`src/rtl/irq_ctl.sv`:
```
// Interrupt sequencer for pc_gen: post-reset PC_RST window, fixed-priority capture,
// PC_KEP flush, single-cycle PC_IRQ redirect with vector/ack, then in-service until return.
module irq_ctl #(
    parameter int          NSRC      = 4,
    parameter logic [31:0] VEC_BASE  = 32'h0000_0050,
    parameter int          VEC_SHIFT = 4,
    parameter int          FLUSH_CYC = 2,
    parameter int          RST_CYC   = 2
) (
    input  logic            clock,
    input  logic            rst_n,
    input  logic [NSRC-1:0] irq_src,
    input  logic            irq_en,
    input  logic            hold_i,
    input  logic [31:0]     pc_i,
    input  logic            ret_i,
    output logic [3:0]      pc_prectl,
    output logic [31:0]     irq_vec,
    output logic [31:0]     zz_spc,
    output logic [NSRC-1:0] irq_ack,
    output logic            in_isr
);

    localparam logic [3:0] PC_IGN = 4'b0001;
    localparam logic [3:0] PC_KEP = 4'b0010;
    localparam logic [3:0] PC_IRQ = 4'b0100;
    localparam logic [3:0] PC_RST = 4'b1000;
    localparam int         IW     = (NSRC > 1) ? $clog2(NSRC) : 1;

    typedef enum logic [2:0] {
        ST_RST    = 3'd0,
        ST_IDLE   = 3'd1,
        ST_FLUSH  = 3'd2,
        ST_VECTOR = 3'd3,
        ST_ISR    = 3'd4
    } state_t;

    state_t          state_r, state_s;
    logic [3:0]      cnt_r, cnt_s;
    logic [IW-1:0]   idx_r;
    logic [NSRC-1:0] pend_r;
    logic [31:0]     irq_vec_r, zz_spc_r;
    logic [NSRC-1:0] irq_ack_r;
    logic            capture_s;

    // Index 0 has the highest priority, so the scan ends on the lowest set bit.
    function automatic logic [IW-1:0] lowest_set(input logic [NSRC-1:0] v);
        logic [IW-1:0] r;
        r = '0;
        for (int i = NSRC - 1; i >= 0; i--) begin
            if (v[i]) begin
                r = IW'(i);
            end else begin
                r = r;
            end
        end
        return r;
    endfunction

    function automatic logic [NSRC-1:0] one_hot(input logic [IW-1:0] i);
        logic [NSRC-1:0] r;
        r    = '0;
        r[i] = 1'b1;
        return r;
    endfunction

    // Next-state logic; FLUSH deliberately ignores hold/enable/source changes.
    always_comb begin
        state_s   = state_r;
        cnt_s     = cnt_r;
        capture_s = 1'b0;
        case (state_r)
            ST_RST: begin
                if (cnt_r == 4'(RST_CYC - 1)) begin
                    state_s = ST_IDLE;
                    cnt_s   = 4'd0;
                end else begin
                    cnt_s = cnt_r + 4'd1;
                end
            end
            ST_IDLE: begin
                if (irq_en && (|pend_r) && !hold_i) begin
                    state_s   = ST_FLUSH;
                    cnt_s     = 4'd0;
                    capture_s = 1'b1;
                end else begin
                    state_s = ST_IDLE;
                end
            end
            ST_FLUSH: begin
                if (cnt_r == 4'(FLUSH_CYC - 1)) begin
                    state_s = ST_VECTOR;
                end else begin
                    cnt_s = cnt_r + 4'd1;
                end
            end
            ST_VECTOR: state_s = ST_ISR;
            ST_ISR: begin
                if (ret_i) begin
                    state_s = ST_IDLE;
                end else begin
                    state_s = ST_ISR;
                end
            end
            default: begin
                state_s = ST_RST;
                cnt_s   = 4'd0;
            end
        endcase
    end

    // State, sample and captured-context registers; vector/ack load on entry to VECTOR.
    always_ff @(posedge clock or negedge rst_n) begin
        if (!rst_n) begin
            state_r   <= ST_RST;
            cnt_r     <= 4'd0;
            pend_r    <= '0;
            idx_r     <= '0;
            zz_spc_r  <= 32'd0;
            irq_vec_r <= VEC_BASE;
            irq_ack_r <= '0;
        end else begin
            state_r <= state_s;
            cnt_r   <= cnt_s;
            pend_r  <= irq_src;
            if (capture_s) begin
                idx_r    <= lowest_set(pend_r);
                zz_spc_r <= pc_i;
            end
            if (state_s == ST_VECTOR) begin
                irq_vec_r <= VEC_BASE + ({{(32 - IW){1'b0}}, idx_r} << VEC_SHIFT);
                irq_ack_r <= one_hot(idx_r);
            end else begin
                irq_ack_r <= '0;
            end
        end
    end

    // Control outputs decoded from the registered state only.
    always_comb begin
        pc_prectl = PC_IGN;
        in_isr    = 1'b0;
        case (state_r)
            ST_RST:    pc_prectl = PC_RST;
            ST_IDLE:   pc_prectl = PC_IGN;
            ST_FLUSH:  pc_prectl = PC_KEP;
            ST_VECTOR: pc_prectl = PC_IRQ;
            ST_ISR: begin
                pc_prectl = PC_IGN;
                in_isr    = 1'b1;
            end
            default:   pc_prectl = PC_RST;
        endcase
    end

    assign irq_vec = irq_vec_r;
    assign zz_spc  = zz_spc_r;
    assign irq_ack = irq_ack_r;

endmodule
```
`config.mk`:
```
export PLATFORM = asap7
export DESIGN_NAME = irq_ctl
export DESIGN_NICKNAME = d
export VERILOG_FILES = /design/src/rtl/irq_ctl.sv
export SDC_FILE = /design/constraint.sdc
export NUM_CORES = 1
export LEC_CHECK = 0
export BUFFER_PORTS_ARGS = -buffer_cell BUFx2_ASAP7_75t_R
export CORE_ASPECT_RATIO = 0.9
export CORE_MARGIN = 2
export CORE_UTILIZATION = 50
export CORNER = BC
export DETAILED_ROUTE_END_ITERATION = 16
export PLACE_DENSITY_LB_ADDON = 0.15
export SYNTH_ARGS = -nofsm -noshare
export SYNTH_HDL_FRONTEND = slang
export SYNTH_SLANG_ARGS = --single-unit
```
`constraint.sdc`:
```
# times in ps, capacitances in fF
create_clock -name clock -period 225 [get_ports clock]
set_clock_uncertainty 5 [all_clocks]
set_input_delay 33.75 -clock clock [delete_from_list [all_inputs] [get_ports clock]]
set_output_delay 33.75 -clock clock [all_outputs]
set_load 5 [all_outputs]
```
==> results of run 1 <==
## cell families (layout without fill, tap and decap cells)
group	after synthesis	count (layout)
and+or+nand+nor	63	63
AOI/OAI and AO/OA	54	54
other	2	81
buffers and inverters	93	196
xor gates and xnor gates	1	1
DFF	53	53
## worst min-delay path, cell delays in order
cell and delay (ps):
BUFx2 11, INVx1 5, AO21x1 14
## area by class of cell
type	count	area share, %
tap	58	3.39
timing repair buffer	136	20.2
sequential	53	40.3
clock inverter	1	0.176
tie	81	7.11
inverter	53	4.68
multi-input combinational	118	23.1
clock buffer	6	1.08
## metrics by stage
stage | setup slack [ps] | utilization, % | std cells | cell area (um2) | hold slack [ps]
floorplan | 31.6 | - | 345 | 41.2 | 2.96
global placement | 17.8 | 64.6 | 454 | 45.9 | 29.9
detailed placement | 15.1 | 64.6 | 454 | 45.9 | 29.9
CTS | 2.29 | 69.7 | 502 | 49.5 | 1.65
global route | 0.0324 | 70.2 | 506 | 49.8 | 0.0543
finish | 7.92 | 70.2 | 506 | 49.8 | 2.47
## final timing paths
path                                  from         end  slack [ps]  cells after the start
worst max-delay path             pend_r[1]  zz_spc[20]           8                      6
worst min-delay path                 ret_i  state_r[2]           2                      3
worst max register to register   pend_r[1]  zz_spc[20]           8                      6
worst min register to register  irq_vec[7]  irq_vec[7]          34                      1
max in group asynchronous            rst_n  zz_spc[11]         136                      4
min in group asynchronous            rst_n   zz_spc[3]          11                      3
## cell usage in the layout, fill, tap and decap left out, drive strengths merged
| master | instances |
|---|---|
| AND3 | 6 |
| OR4 | 2 |
| OA21 | 39 |
| AOI211 | 1 |
| AO221 | 1 |
| XOR2 | 1 |
| NOR2 | 2 |
| AOI21 | 3 |
| DFFASRHQN | 53 |
| AND2 | 6 |
| AO21 | 5 |
| BUF | 142 |
| AND5 | 2 |
| NAND2 | 36 |
| INV | 54 |
| TIEHI | 53 |
| OR3 | 6 |
| AND4 | 3 |
| OAI21 | 5 |
| TIELO | 28 |
## metal layers
| metal | wire [um] | vias to the layer above |
|---|---|---|
| M3 | 368 | 194 |
| M2 | 307 | 1410 |
| M7 | 0 | - |
| M4 | 111 | 55 |
| M5 | 50 | 0 |
| M1 | - | 1069 |
| M6 | 0 | 0 |
## where the power goes
part	switching (mW)	total [mW]	internal [mW]
sequential	0.129	0.683	0.554
clock	0.108	0.162	0.0537
combinational	0.530	0.958	0.429
## flip-flops by register name, indices dropped and copies added (netlist names)
signal / cells
pend_r: 4
irq_ack: 4
irq_vec: 4
state_r: 3
idx_r: 2
zz_spc: 32
cnt_r: 4
## repair_timing
item	4_1_cts	5_1_grt
endpoints found under the hold margin	55	1
endpoints found under the setup margin	0	7
resized for setup	0	1
setup buffers	0	3
hold buffers	41	1
==> summary.md, run 1 <==
| Metric | Value |
|---|---|
| CTS sink count | `53` |
| Period utilization | `96.5%` |
| Worst-path clk slew | `32 ps` |
| Mapped Cells | `266` |
| DR vias | `2728` |
| Share of cells above drive strength 1 | `42.9%` |
| Placeable Area | `71.0 um2` |
| Synth area leaders | `DFFASRHQNx1, OA21x2, NAND2x1` |
| Worst setup EP type | `flop` |
| Largest family of logic cells by synthesized area | `buffers and inverters` |
| Register bit total from synthesis | `53` |
| I/O pins | `114` |
| Post-synthesis sequential area ratio | `53.2%` |
| Crit path max-delay family | `simple AND/OR/NAND/NOR gates` |
| Port buffer count | `85` |
| # fillers | `394` |
| Post-DR wirelength/cell | `1.65 um` |
| Most crowded layer after global routing | `M2` |
| Commonest cells post-synth | `DFFASRHQNx1, INVx1, OA21x2` |
| Leading area contributor after synthesis | `DFFASRHQNx1` |
| Synth warn | `1` |
| Largest net degree at the start of global routing | `26` |
| Net count, final | `489` |
| CP arrival | `241 ps` |
| Area occupied by multi-input gates | `11.5 um2` |
| Simple-gate share of the synthesized area | `14.9%` |
| Hold Fails Final Rpt | `0` |
| XOR/XNOR Fraction of Synth Area | `0.425%` |
| Routed Antenna Nets | `0` |
| GRT Overall Usage | `6.28%` |
| CP Max Fanout | `25` |
| Die height | `12.2 um` |
| Status | `completed` |
| Initial drt markers | `63` |
| Worst vdd ir | `8.79 mV` |
| Slew @ Worst Pin | `83.1 ps` |
| Post-synthesis adder-cell area fraction | `0%` |
| RSZ-0062 raised after global routing | `no` |
| Drc violations | `0` |
| CTS max path bufs | `2` |
| H-tree depth | `2` |
| Drt total wl | `837 um` |
| GP Congestion | `0.548` |
| Skew-Pair Late Insertion Delay | `42 ps` |
| Mapped cell area | `37.8 um2` |
| Pwr dens | `36200 mW/mm2` |
| Crit path cell chain | `AND4x1 -> OR3x1 -> OR4x2 -> BUFx3 -> NAND2x1 -> OA21x2` |
| Largest stage delay, worst path | `54 ps` |
| Grt M4 use | `3.84%` |
| Syn avg cell area | `0.142 um2` |
| FFs w/ async S/R, synth | `100%` |
| First-pass GRT wire length | `1.34 mm` |
| Peak Freq | `4.61 GHz` |
| Critical Path Start Type | `flop` |
| Area Growth Syn to Fin | `31.9%` |
| WP data required | `249 ps` |
| Rows | `29` |
| Grt ovf | `0` |
| Die width | `13.2 um` |
| Vias in the first global route | `2623` |
| Hold crit path type | `in -> reg` |
| CP bufs+invs | `1` |
| Compound-gate portion of the synthesized area | `15.0%` |
| Count of different cell masters after synthesis | `25` |
| N_diodes | `0` |
| M2 GRT Util | `13.2%` |
| Share of the synthesized area in the top cell type | `53.2%` |
| Setup violations, final | `0` |
| Headroom to the max-slew limit | `74.0%` |
| Reg area | `20.1 um2` |
| CTS tree | `built` |
| Die Area | `161 um2` |
| GR Util M3 | `11.5%` |
| Post-route setup TNS | `0 ps` |
| Synth Flop Type | `DFFASRHQNx1` |
| Maxcap violations | `0` |
| Count leader, synth | `DFFASRHQNx1` |
| Kind of critical path | `reg -> reg` |
| Initial Util | `53.2%` |
| Total CTS buffers | `5` |
| Minimum clock period | `217 ps` |
| CTS root buf | `BUFx2` |
| Leak | `23.3 nW` |
| CP max stage cell | `DFFASRHQNx1` |
| HPWL Detailed | `662 um` |
| Count of TritonRoute iterations in the first routing pass | `2` |
| Power Total | `1.80 mW` |
| Final Max Slew Viols | `0` |
| Vias per inst | `5.39` |
(Power assumes the default switching activity.)
==> inputs of run 2 (changes only) <==
--- a/config.mk
+++ b/config.mk
@@ -12,6 +12,8 @@
 export CORNER = BC
 export DETAILED_ROUTE_END_ITERATION = 16
 export PLACE_DENSITY_LB_ADDON = 0.15
+export RECOVER_POWER = 50
+export SETUP_SLACK_MARGIN = 15.0
 export SYNTH_ARGS = -nofsm -noshare
 export SYNTH_HDL_FRONTEND = slang
 export SYNTH_SLANG_ARGS = --single-unit
==> summary.md, run 2 (synthesis gave the netlist of run 1 again) <==
| Metric | Value |
|---|---|
| GRT Overall Usage | `6.36%` |
| Routed Antenna Nets | `0` |
| HPWL Detailed | `662 um` |
| Die width | `13.2 um` |
| M4 Wirelength | `114 um` |
| CTS tree | `built` |
| Minimum clock period | `213 ps` |
| CTS max path bufs | `2` |
| Placeable Area | `71.0 um2` |
| CP Max Fanout | `5` |
| Leak | `24.6 nW` |
| Hold Slack | `5.65 ps` |
| Worst-path clk slew | `33 ps` |
| Power Total | `1.87 mW` |
| Skew-Pair Late Insertion Delay | `42 ps` |
| Share of cells above drive strength 1 | `44.0%` |
| Pwr dens | `36600 mW/mm2` |
| Hold Fails Final Rpt | `0` |
| Area Growth Syn to Fin | `35.1%` |
| Net count, final | `498` |
| Slew @ Worst Pin | `81.3 ps` |
| First-pass GRT wire length | `1.36 mm` |
| Most frequent cells in the layout | `BUFx2, DFFASRHQNx1, TIEHIx1` |
| Critical Path Start Type | `flop` |
| # fillers | `381` |
| Max reg flops | `32` |
| CTS root buf | `BUFx2` |
| Vias in the first global route | `2673` |
| WP data required | `186 ps` |
| Drt total wl | `851 um` |
| M3 WL post-DR | `374 um` |
| Worst setup EP type | `output port` |
| Post-DR wirelength/cell | `1.65 um` |
| Period utilization | `94.5%` |
| Initial Util | `53.2%` |
| Initial drt markers | `73` |
| Rows | `29` |
| Peak Freq | `4.71 GHz` |
| RSZ-0062 raised after global routing | `yes` |
| Grt ovf | `0` |
| Port buffer count | `85` |
| Kind of critical path | `reg -> out` |
| Vias per inst | `5.38` |
| Post-route setup TNS | `0 ps` |
| Setup violations, final | `0` |
| Largest net degree at the start of global routing | `26` |
| I/O pins | `114` |
| Most common cell after layout, fill and taps aside | `BUFx2` |
| N_diodes | `0` |
| CTS sink count | `53` |
| M2 wire length | `312 um` |
| Status | `completed` |
| CP arrival | `174 ps` |
| Count of TritonRoute iterations in the first routing pass | `2` |
| Total CTS buffers | `5` |
| Die height | `12.2 um` |
| Final Max Slew Viols | `0` |
| Hold crit path type | `in -> reg` |
| Drc violations | `0` |
| GP Congestion | `0.548` |
| Worst vdd ir | `8.82 mV` |
| Headroom to the max-slew limit | `74.6%` |
| DR vias | `2772` |
| Die Area | `161 um2` |
| Maxcap violations | `0` |
| H-tree depth | `2` |
[run 2: cell count changes in the layout (fill, tap and decap cells not counted), sizes merged]
| cell | delta |
|---|---|
| BUF | +9 |
[run 2: final timing paths]
| path | startpoint | end | slack [ps] | depth (start not counted) |
|---|---|---|---|---|
| setup reg to reg | pend_r[1] | zz_spc[9] | 20 | 6 |
| hold / removal | irq_src[1] | pend_r[1] | 6 | 3 |
| max in group asynchronous | rst_n | zz_spc[11] | 130 | 4 |
| hold reg to reg | irq_vec[7] | irq_vec[7] | 34 | 1 |
| min in group asynchronous | rst_n | zz_spc[3] | 11 | 3 |
| setup / recovery | state_r[0] | pc_prectl[0] | 12 | 4 |
[run 2: repair_timing]
item                                    4_1_cts  5_1_grt
endpoints found under the setup margin       34       30
endpoints found under the hold margin        55        3
pin swaps                                     0        2
hold buffers                                 41        2
setup buffers                                 6        5
gates resized for setup                       3       12
[run 2: per-stage QoR]
step | area (um2) | worst slack, ps | std cells | util (%)
finish | 51.0 | 12.5 | 515 | 71.9
detailed placement | 45.9 | 15.1 | 454 | 64.6
floorplan | 41.2 | 31.6 | 345 | -
global route | 51.0 | 4.81 | 515 | 71.9
CTS | 50.2 | 12.4 | 508 | 70.6
global placement | 45.9 | 17.8 | 454 | 64.6
[run 2: layout make-up]
| type | instances | area, um2 | share of cell area [%] |
|---|---|---|---|
| Tap cell | 58 | 1.69 | 3.31 |
| Inverter | 53 | 2.33 | 4.57 |
| Clock buffer | 6 | 0.539 | 1.06 |
| Sequential cell | 53 | 20.1 | 39.4 |
| Tie cell | 81 | 3.54 | 6.94 |
| Timing Repair Buffer | 145 | 11.0 | 21.5 |
| Clock inverter | 1 | 0.0875 | 0.171 |
| Multi-Input combinational cell | 118 | 11.8 | 23.1 |
[run 2: critical path, stage by stage, from the launching register on]
cell and delay, ps:
DFFASRHQNx1 61, INVx1 20, AND2x4 19, AO21x1 14, BUFx3 16
[run 2: power by group]
part,total (mW),internal (mW),switching [mW]
logic,1.02,0.477,0.547
registers,0.684,0.554,0.130
clock network,0.161,0.0537,0.108
[run 2: layer usage]
| metal | vias up | track usage [%] | part of all wire [%] |
|---|---|---|---|
| M1 | 1087 | - | - |
| M2 | 1434 | 13.3 | 37 |
| M3 | 196 | 11.7 | 44 |
| M4 | 55 | 3.84 | 13 |
| M5 | 0 | 2.48 | 5.9 |
| M6 | 0 | 0 | 0 |
| M7 | - | 0 | 0 |
==> inputs of run 3 (changes only) <==
--- a/config.mk
+++ b/config.mk
@@ -6,9 +6,11 @@
 export NUM_CORES = 1
 export LEC_CHECK = 0
 export BUFFER_PORTS_ARGS = -buffer_cell BUFx2_ASAP7_75t_R
+export CELL_PAD_IN_SITES_DETAIL_PLACEMENT = 0
+export CELL_PAD_IN_SITES_GLOBAL_PLACEMENT = 1
 export CORE_ASPECT_RATIO = 0.9
 export CORE_MARGIN = 2
-export CORE_UTILIZATION = 50
+export CORE_UTILIZATION = 39
 export CORNER = BC
 export DETAILED_ROUTE_END_ITERATION = 16
 export PLACE_DENSITY_LB_ADDON = 0.15
==> summary.md, run 3 (synthesis gave the netlist of run 1 again) <==
| Metric | Value |
|---|---|
| Status | `completed` |
| H-tree depth | `2` |
| Vias per inst | `5.28` |
| N_diodes | `0` |
| Core Util, Final | `56.8%` |
| Crit path max-delay family | `flip-flops` |
| M4 Wirelength | `94 um` |
| CTS sink count | `53` |
| Worst vdd ir | `9.21 mV` |
| PnR worst setup slack | `8.99 ps` |
| DR vias | `2792` |
| # fillers | `540` |
| Crit path cell chain | `INVx1 -> AND2x2 -> AO21x1 -> BUFx3` |
| Peak Freq | `4.63 GHz` |
| Skew-Pair Late Insertion Delay | `43 ps` |
| Critical Path Start Type | `flop` |
| Maxcap violations | `0` |
| Post-Place Cells | `463` |
| GP Congestion | `0.535` |
| Grt ovf | `0` |
| WP data required | `186 ps` |
| Total CTS buffers | `5` |
| Final Max Slew Viols | `0` |
| Placeable Area | `91.9 um2` |
| Final cell count without fillers | `529` |
| Net count, final | `503` |
| Share of cells above drive strength 1 | `44.5%` |
| CTS tree | `built` |
| Max reg flops | `32` |
| Initial Util | `41.1%` |
| CP bufs+invs | `2` |
| CTS root buf | `BUFx2` |
| I/O pins | `114` |
| Power Total | `1.88 mW` |
| CP Max Fanout | `5` |
| Rows | `33` |
| Drc violations | `0` |
| GRT Overall Usage | `5.42%` |
| Largest net degree at the start of global routing | `30` |
| Most common cell after layout, fill and taps aside | `BUFx2` |
| Hold crit path type | `in -> async` |
| Worst reg2reg path depth | `6` |
| CP max stage cell | `DFFASRHQNx1` |
| HPWL Detailed | `666 um` |
| Total stage count of the critical path | `4` |
| Port buffer count | `85` |
| Die width | `14.4 um` |
| Area Growth Syn to Fin | `38.1%` |
| Most frequent cells in the layout | `BUFx2, DFFASRHQNx1, TIEHIx1` |
| Die height | `13.3 um` |
| Pwr dens | `36000 mW/mm2` |
| Vias in the first global route | `2664` |
| Die Area | `192 um2` |
| Post-route setup TNS | `0 ps` |
| Routed Antenna Nets | `0` |
| Hold Fails Final Rpt | `0` |
| M2 wire length | `342 um` |
| Slew @ Worst Pin | `97.4 ps` |
| CTS max path bufs | `2` |
| Kind of critical path | `reg -> out` |
| Pre-CTS WS | `23.2 ps` |
| Reg2Reg Setup Slack | `20 ps` |
| CP arrival | `177 ps` |
| Minimum clock period | `216 ps` |
| First-pass GRT wire length | `1.38 mm` |
| Initial drt markers | `24` |
| Headroom to the max-slew limit | `69.6%` |
| Largest stage delay, worst path | `63 ps` |
| M3 WL post-DR | `410 um` |
| Worst setup EP type | `output port` |
| Setup violations, final | `0` |
| RSZ-0062 raised after global routing | `yes` |
| Period utilization | `96.0%` |
| Leak | `26.5 nW` |
| Count of TritonRoute iterations in the first routing pass | `3` |
| Drt total wl | `890 um` |
| Post-DR wirelength/cell | `1.68 um` |
| Worst-path clk slew | `36 ps` |
run 3: through the flow:
step	instance area (um2)	hold slack, ps
after floorplan	41.2	2.96
after global placement	46.4	30.0
after detailed placement	46.4	29.9
after CTS	50.8	3.87
after global routing	52.2	1.50
final	52.2	3.94
run 3: where the power goes:
part	switching, mW	internal [mW]	total (mW)
combinational	0.547	0.477	1.02
clock	0.114	0.0565	0.171
sequential	0.128	0.554	0.682
total	0.790	1.09	1.88
run 3: final timing paths:
path	startpoint	to
min in group clock	irq_src[1]	pend_r[1]
max reg2reg	pend_r[0]	zz_spc[10]
min	rst_n	zz_spc[2]
max	state_r[0]	pc_prectl[0]
max in group asynchronous	rst_n	zz_spc[8]
min reg2reg	irq_vec[4]	irq_vec[4]
run 3: cell type report:
type | count | area, um2 | share of cell area [%]
clock buffers | 6 | 0.539 | 1.03
clock inverters | 2 | 0.160 | 0.307
inverters | 53 | 2.33 | 4.47
multi-input cells | 119 | 11.8 | 22.6
flip-flops and latches | 53 | 20.1 | 38.5
well taps | 66 | 1.92 | 3.69
tie cells | 81 | 3.54 | 6.79
repair buffers | 149 | 11.8 | 22.6
run 3: repair_timing:
item | CTS | global route
setup buffers | 5 | 7
endpoints found under the setup margin | 4 | 35
endpoints found under the hold margin | 62 | 0
gates cloned | 0 | 4
gates resized for setup | 5 | 6
hold buffers | 42 | 0
pin swaps | 1 | 2
run 3: worst register-to-register path, stage by stage (launching register included):
cell and delay [ps]:
DFFASRHQNx1 48, AND4x1 17, OR3x1 24, OR4x2 46, BUFx12f 23, NAND2x1 12
OA21x2 17
run 3: per-layer routing:
layer,track usage [%],vias up,share of wire (%)
M7,0,-,0
M6,0,0,0
M5,1.72,0,4.8
M4,3.43,54,11
M3,10.1,157,46
M2,11.4,1480,38
M1,-,1101,-
